## config.mk

```make
export PLATFORM = asap7
export DESIGN_NAME = serial_word_collector_flat
export DESIGN_NICKNAME = d
export VERILOG_FILES = /design/src/rtl/serial_word_collector_pkg.sv /design/src/rtl/serial_word_collector_if.sv /design/src/rtl/serial_word_collector.sv /design/src/flat_wrapper.sv
export SDC_FILE = /design/constraint.sdc
export NUM_CORES = 1
export LEC_CHECK = 0
export BUFFER_PORTS_ARGS = -buffer_cell BUFx4_ASAP7_75t_R
export CAP_MARGIN = 20
export CORE_UTILIZATION = 45
export CORNER = BC
export CTS_CLUSTER_DIAMETER = 8
export CTS_CLUSTER_SIZE = 20
export DETAILED_ROUTE_END_ITERATION = 8
export GPL_TIMING_DRIVEN = 0
export PLACE_DENSITY = 0.75
export SYNTH_ARGS = -nofsm -noshare
export SYNTH_HDL_FRONTEND = slang
export SYNTH_SLANG_ARGS = --single-unit
```

## constraint.sdc

```tcl
# times in ps, capacitances in fF
create_clock -name clk -period 235 [get_ports clk]
set_clock_uncertainty 15 [all_clocks]
set_input_delay 47 -clock clk [delete_from_list [all_inputs] [get_ports clk]]
set_output_delay 47 -clock clk [all_outputs]
set_load 10 [all_outputs]
```

## src/rtl/serial_word_collector_pkg.sv

```systemverilog
// Shared types and constants for the serial word collector.
// Frame FSM states and width helpers.
package serial_word_collector_pkg;

  typedef enum logic {
    IDLE  = 1'b0,
    SHIFT = 1'b1
  } state_t;

  localparam int DEF_WIDTH = 16;

  function automatic int cnt_width(input int w);
    return (w < 2) ? 1 : $clog2(w);
  endfunction

endpackage

```

## src/rtl/serial_word_collector_if.sv

```systemverilog
// Stream-side and word-side signals of the serial word collector.
// The slave modport is the collector; the master modport is its environment.
interface serial_word_collector_if #(
  parameter int WIDTH = 16
);

  logic             start;
  logic             bit_in;
  logic [WIDTH-1:0] word_out;
  logic             word_valid;
  logic             word_ready;
  logic             busy;
  logic             frame_abort;
  logic             overrun;
  logic             clr_overrun;

  modport slave (
    input  start,
    input  bit_in,
    input  word_ready,
    input  clr_overrun,
    output word_out,
    output word_valid,
    output busy,
    output frame_abort,
    output overrun
  );

  modport master (
    output start,
    output bit_in,
    output word_ready,
    output clr_overrun,
    input  word_out,
    input  word_valid,
    input  busy,
    input  frame_abort,
    input  overrun
  );

endinterface

```

## src/rtl/serial_word_collector.sv

```systemverilog
// Rebuilds LSB-first serial words and offers them on a valid/ready port.
// Reports aborted partial frames and words lost to back-pressure.
module serial_word_collector
  import serial_word_collector_pkg::*;
#(
  parameter int WIDTH = DEF_WIDTH
) (
  input logic                   clk,
  input logic                   rst,
  serial_word_collector_if.slave bus
);

  localparam int CW = cnt_width(WIDTH);

  state_t           r_state;
  state_t           w_state_nxt;
  logic [CW-1:0]    r_cnt;
  logic [CW-1:0]    w_cnt_nxt;
  logic [WIDTH-1:0] r_acc;
  logic [WIDTH-1:0] w_acc_nxt;
  logic [WIDTH-1:0] w_word;
  logic             w_last;
  logic             w_complete;
  logic             w_abort;
  logic             w_take;
  logic             w_drop;

  logic [WIDTH-1:0] r_word;
  logic             r_valid;
  logic             r_abort;
  logic             r_overrun;

  always_ff @(posedge clk or posedge rst) begin
    if (rst) begin
      r_state <= IDLE;
      r_cnt   <= '0;
      r_acc   <= '0;
    end else begin
      r_state <= w_state_nxt;
      r_cnt   <= w_cnt_nxt;
      r_acc   <= w_acc_nxt;
    end
  end

  // New bits enter at the MSB so the first bit ends up in bit 0.
  always_comb begin
    w_state_nxt = r_state;
    w_cnt_nxt   = r_cnt;
    w_acc_nxt   = r_acc;
    w_complete  = 1'b0;
    w_abort     = 1'b0;
    w_word      = {bus.bit_in, r_acc[WIDTH-1:1]};
    w_last      = (r_cnt == CW'(WIDTH - 1));
    unique case (r_state)
      IDLE: begin
        if (bus.start) begin
          w_state_nxt = SHIFT;
          w_cnt_nxt   = '0;
        end
      end
      SHIFT: begin
        if (w_last) begin
          w_complete  = 1'b1;
          w_acc_nxt   = w_word;
          w_cnt_nxt   = '0;
          w_state_nxt = bus.start ? SHIFT : IDLE;
        end else if (bus.start) begin
          w_abort   = 1'b1;
          w_cnt_nxt = '0;
          w_acc_nxt = '0;
        end else begin
          w_acc_nxt = w_word;
          w_cnt_nxt = r_cnt + 1'b1;
        end
      end
      default: w_state_nxt = IDLE;
    endcase
  end

  assign w_take = w_complete && (!r_valid || bus.word_ready);
  assign w_drop = w_complete && r_valid && !bus.word_ready;

  always_ff @(posedge clk or posedge rst) begin
    if (rst) begin
      r_word    <= '0;
      r_valid   <= 1'b0;
      r_abort   <= 1'b0;
      r_overrun <= 1'b0;
    end else begin
      r_abort <= w_abort;
      if (w_take) begin
        r_word  <= w_word;
        r_valid <= 1'b1;
      end else if (r_valid && bus.word_ready) begin
        r_valid <= 1'b0;
      end
      // A fresh drop outranks a clear on the same edge.
      if (w_drop) begin
        r_overrun <= 1'b1;
      end else if (bus.clr_overrun) begin
        r_overrun <= 1'b0;
      end
    end
  end

  assign bus.word_out    = r_word;
  assign bus.word_valid  = r_valid;
  assign bus.busy        = (r_state == SHIFT);
  assign bus.frame_abort = r_abort;
  assign bus.overrun     = r_overrun;

endmodule

```

## src/flat_wrapper.sv

```systemverilog
// flat-port wrapper written by rule: the top's interface ports become plain ports
module serial_word_collector_flat import serial_word_collector_pkg::*;
#(
  parameter int WIDTH = DEF_WIDTH
)
  (clk, rst, bus_start, bus_bit_in, bus_word_ready, bus_clr_overrun, bus_word_out, bus_word_valid, bus_busy, bus_frame_abort, bus_overrun);
  serial_word_collector_if #(.WIDTH(WIDTH)) bus_i ();
  input logic clk;
  input logic rst;
  input wire logic [$bits(bus_i.start)-1:0] bus_start;
  input wire logic [$bits(bus_i.bit_in)-1:0] bus_bit_in;
  input wire logic [$bits(bus_i.word_ready)-1:0] bus_word_ready;
  input wire logic [$bits(bus_i.clr_overrun)-1:0] bus_clr_overrun;
  output wire logic [$bits(bus_i.word_out)-1:0] bus_word_out;
  output wire logic [$bits(bus_i.word_valid)-1:0] bus_word_valid;
  output wire logic [$bits(bus_i.busy)-1:0] bus_busy;
  output wire logic [$bits(bus_i.frame_abort)-1:0] bus_frame_abort;
  output wire logic [$bits(bus_i.overrun)-1:0] bus_overrun;
  assign bus_i.start = bus_start;
  assign bus_i.bit_in = bus_bit_in;
  assign bus_i.word_ready = bus_word_ready;
  assign bus_i.clr_overrun = bus_clr_overrun;
  assign bus_word_out = bus_i.word_out;
  assign bus_word_valid = bus_i.word_valid;
  assign bus_busy = bus_i.busy;
  assign bus_frame_abort = bus_i.frame_abort;
  assign bus_overrun = bus_i.overrun;
  serial_word_collector #(.WIDTH(WIDTH)) u_core (.clk(clk), .rst(rst), .bus(bus_i));
endmodule
```

==> impl_metrics.py <==
metrics = {
    "status": {
        "status": "completed",
    },
    "sta": {
        "finalCritPeriodShare": 0.9656,
        "final-hold-violation-count": 0,
        "worstMarginPinSlew_ps": 113.2,
        "rsz0062_at_grt": "no",
        "fin_tns_setup_ps": 0,
        "slew_headroom": 0.6461,
        "slew_violations": 0,
        "max_freq_mhz": 4407,
        "setup_viol": 0,
        "hold_ws_ps": 10.12,
        "layout_min_cycle_time_ps": 226.9,
    },
    "power_and_ir_drop": {
        "leakagePower_uw": 0.01757,
        "power.density_nw_per_um2": 10870,
        "ir_drop_v": 0.002959,
    },
    "cts": {
        "worstSkewPairLatency_ps": 39,
        "ctsResizeCount": 0,
        "clock_sinks": 39,
        "clkTransAtPathRegs_ps": 27,
        "cts_tree": "built",
        "cts-buffers-inserted": 5,
        "htree_levels": 2,
        "cts_root_buf": "BUFx2",
        "clockBufferDepth": 2,
    },
    "worst_setup_path": {
        "critPathRequiredTime_ps": 173,
        "slowest_stage": "DFFASRHQNx1",
        "crit_path_start_kind": "flop",
        "critPathMaxFanout": 10,
        "worst_ep_arrival_time_ps": 165,
        "crit_chain": "INVx2 -> BUFx2 -> BUFx4",
        "crit_type": "flop to primary output",
        "endpoint_kind": "primary output",
        "critPathMaxStageDelay_ps": 49,
    },
    "synth": {
        "ys_ff_latch": 39,
        "synthArstFlopShare": 1.000,
        "synth_cell_types": 23,
        "synth_cells": 159,
        "yosys-top-cells-count": "DFFASRHQNx1 (39), INVx1 (31), NAND2x1 (16), OA21x2 (16), OA211x2 (15)",
        "yosysWarningCount": 1,
        "syn_area_um2": 25.36,
        "synth_ff_type": "DFFASRHQNx1",
        "synth_top_area_share": 0.5831,
        "synth.avg_cell_area_um2": 0.1595,
        "post-synth-top-count-cell": "DFFASRHQNx1",
        "yosysTopAreaCell": "DFFASRHQNx1",
        "synth-seq-area-share": 0.5831,
        "synthTopCellsByArea": "DFFASRHQNx1 (58%), OA211x2 (6.9%), OA21x2 (6.4%)",
    },
    "drt": {
        "ant_nets": 0,
        "vias": 1580,
        "drtIter0Drc": 22,
        "wl_per_cell_um": 1.341,
        "routed_wl_um": 385,
        "drcViolationCount": 0,
        "firstDrtPassIters": 2,
        "viasPerCell": 5.505,
    },
    "placed_design": {
        "place.gp.congestion": 0.4887,
        "dp_hpwl_um": 285.4,
        "portBuffers": 25,
    },
    "floorplan": {
        "start_util": 0.4667,
        "die_h_um": 9.506,
        "core-area_um2": 54.33,
        "boundaryPins": 26,
        "fp.dieW_um": 9.506,
        "num_rows": 27,
        "dieArea_um2": 90.36,
    },
    "global_routing": {
        "grt_pass1_wl_um": 641,
        "grt_pass1_vias": 1489,
        "grt_usage": 0.05624,
        "overflow": 0,
        "grt_max_degree": 40,
    },
    "min_path": {
        "worstHoldPathType": "input port to flop",
    },
    "final_layout": {
        "nets": 238,
        "fill_cells": 304,
        "syn2layout_area_growth_pct": 26.80,
        "n_antenna_cell": 0,
        "multi_input_area_um2": 8.179,
        "drive_gt1_frac": 0.3476,
        "regArea_um2": 14.78,
    },
    "job": {
        "maxCapViolCount": 0,
    },
}
-- repair_timing --
item | CTS | global route
setup buffers | 1 | 0
hold buffers | 1 | 0
endpoints found under the setup margin | 1 | 0
hold endpoints to repair | 1 | 0
-- stage by stage --
step	total power, µW	std cells	worst slack [ps]	util	instance area (µm²)
final	349.3	287	8.083	0.5918	32.15
after global routing	360.6	287	0.8236	0.5918	32.15
after CTS	349.4	286	7.177	0.5870	31.89
after detailed placement	231.0	276	42.70	0.5733	31.14
after global placement	230.7	276	43.09	0.5733	31.14
after floorplan	218.5	197	54.70	-	27.02
-- state kept, by name, indices dropped and copies added, names as in the netlist --
signal	count
u_core.bus.word_out	16
u_core.r_acc	15
u_core.r_cnt	4
u_core.bus.busy	1
u_core.bus.frame_abort	1
u_core.bus.overrun	1
u_core.bus.word_valid	1
-- worst paths after layout --
kind | from | end | slack [ps] | depth (start not counted)
worst max-delay path | u_core.bus.busy$_DFF_PP0_ | bus_busy | 8 | 3
worst min register to register | u_core.bus.overrun$_DFFE_PP0P_ | u_core.bus.overrun$_DFFE_PP0P_ | 24 | 1
worst max register to register | u_core.bus.busy$_DFF_PP0_ | u_core.bus.word_out[6]$_DFFE_PP0P_ | 34 | 5
worst min-delay path | bus_clr_overrun | u_core.bus.overrun$_DFFE_PP0P_ | 10 | 3
max in group asynchronous | rst | u_core.bus.busy$_DFF_PP0_ | 126 | 3
min in group asynchronous | rst | u_core.bus.word_out[15]$_DFFE_PP0P_ | 19 | 2
-- per-layer routing --
layer	wire (µm)	track usage	up-vias
M4	41	0.02251	16
M1	-	-	618
M2	149	0.1230	861
M7	0	0	-
M5	16	0.02495	0
M6	0	0	0
M3	177	0.1071	85
-- cells by family after synthesis --
group                  count (synthesis)  share of synthesized area
AO/OA/AOI/OAI                         42                     0.1840
buffers and inverters                 40                    0.09258
flip-flops                            39                     0.5831
AND/OR/NAND/NOR                       35                     0.1259
XOR/XNOR                               2                    0.01265
other                                  1                   0.001725
-- power by group --
group | switching, µW | total (µW) | internal [µW]
clock network | 82.8 | 122 | 38.9
registers | 4.23 | 177 | 172
logic | 32.1 | 50.8 | 18.7
-- placed cells by master (no fill, tap or decap), drive strengths merged, types with 7 or more instances in the layout --
cell and count:
AOI21 7, BUF 42, DFFASRHQN 39, INV 34
NAND2 16, OA21 16, OA211 15, OR3 10
TIEHI 39
-- critical path, delay by kind of cell, from the launching register on --
kind     cells  cell delay (ps)
buf+inv      3               76
flops        1               49
-- cell type report --
cell class	count	area share
Tie cell	39	0.05306
Sequential cell	39	0.4599
Inverter	32	0.04399
Buffer	8	0.02902
Timing Repair Buffer	28	0.09252
Tap cell	54	0.04898
Clock buffer	6	0.01361
Multi-Input combinational cell	79	0.2544
Clock inverter	2	0.004535
(Power assumes the default switching activity.)
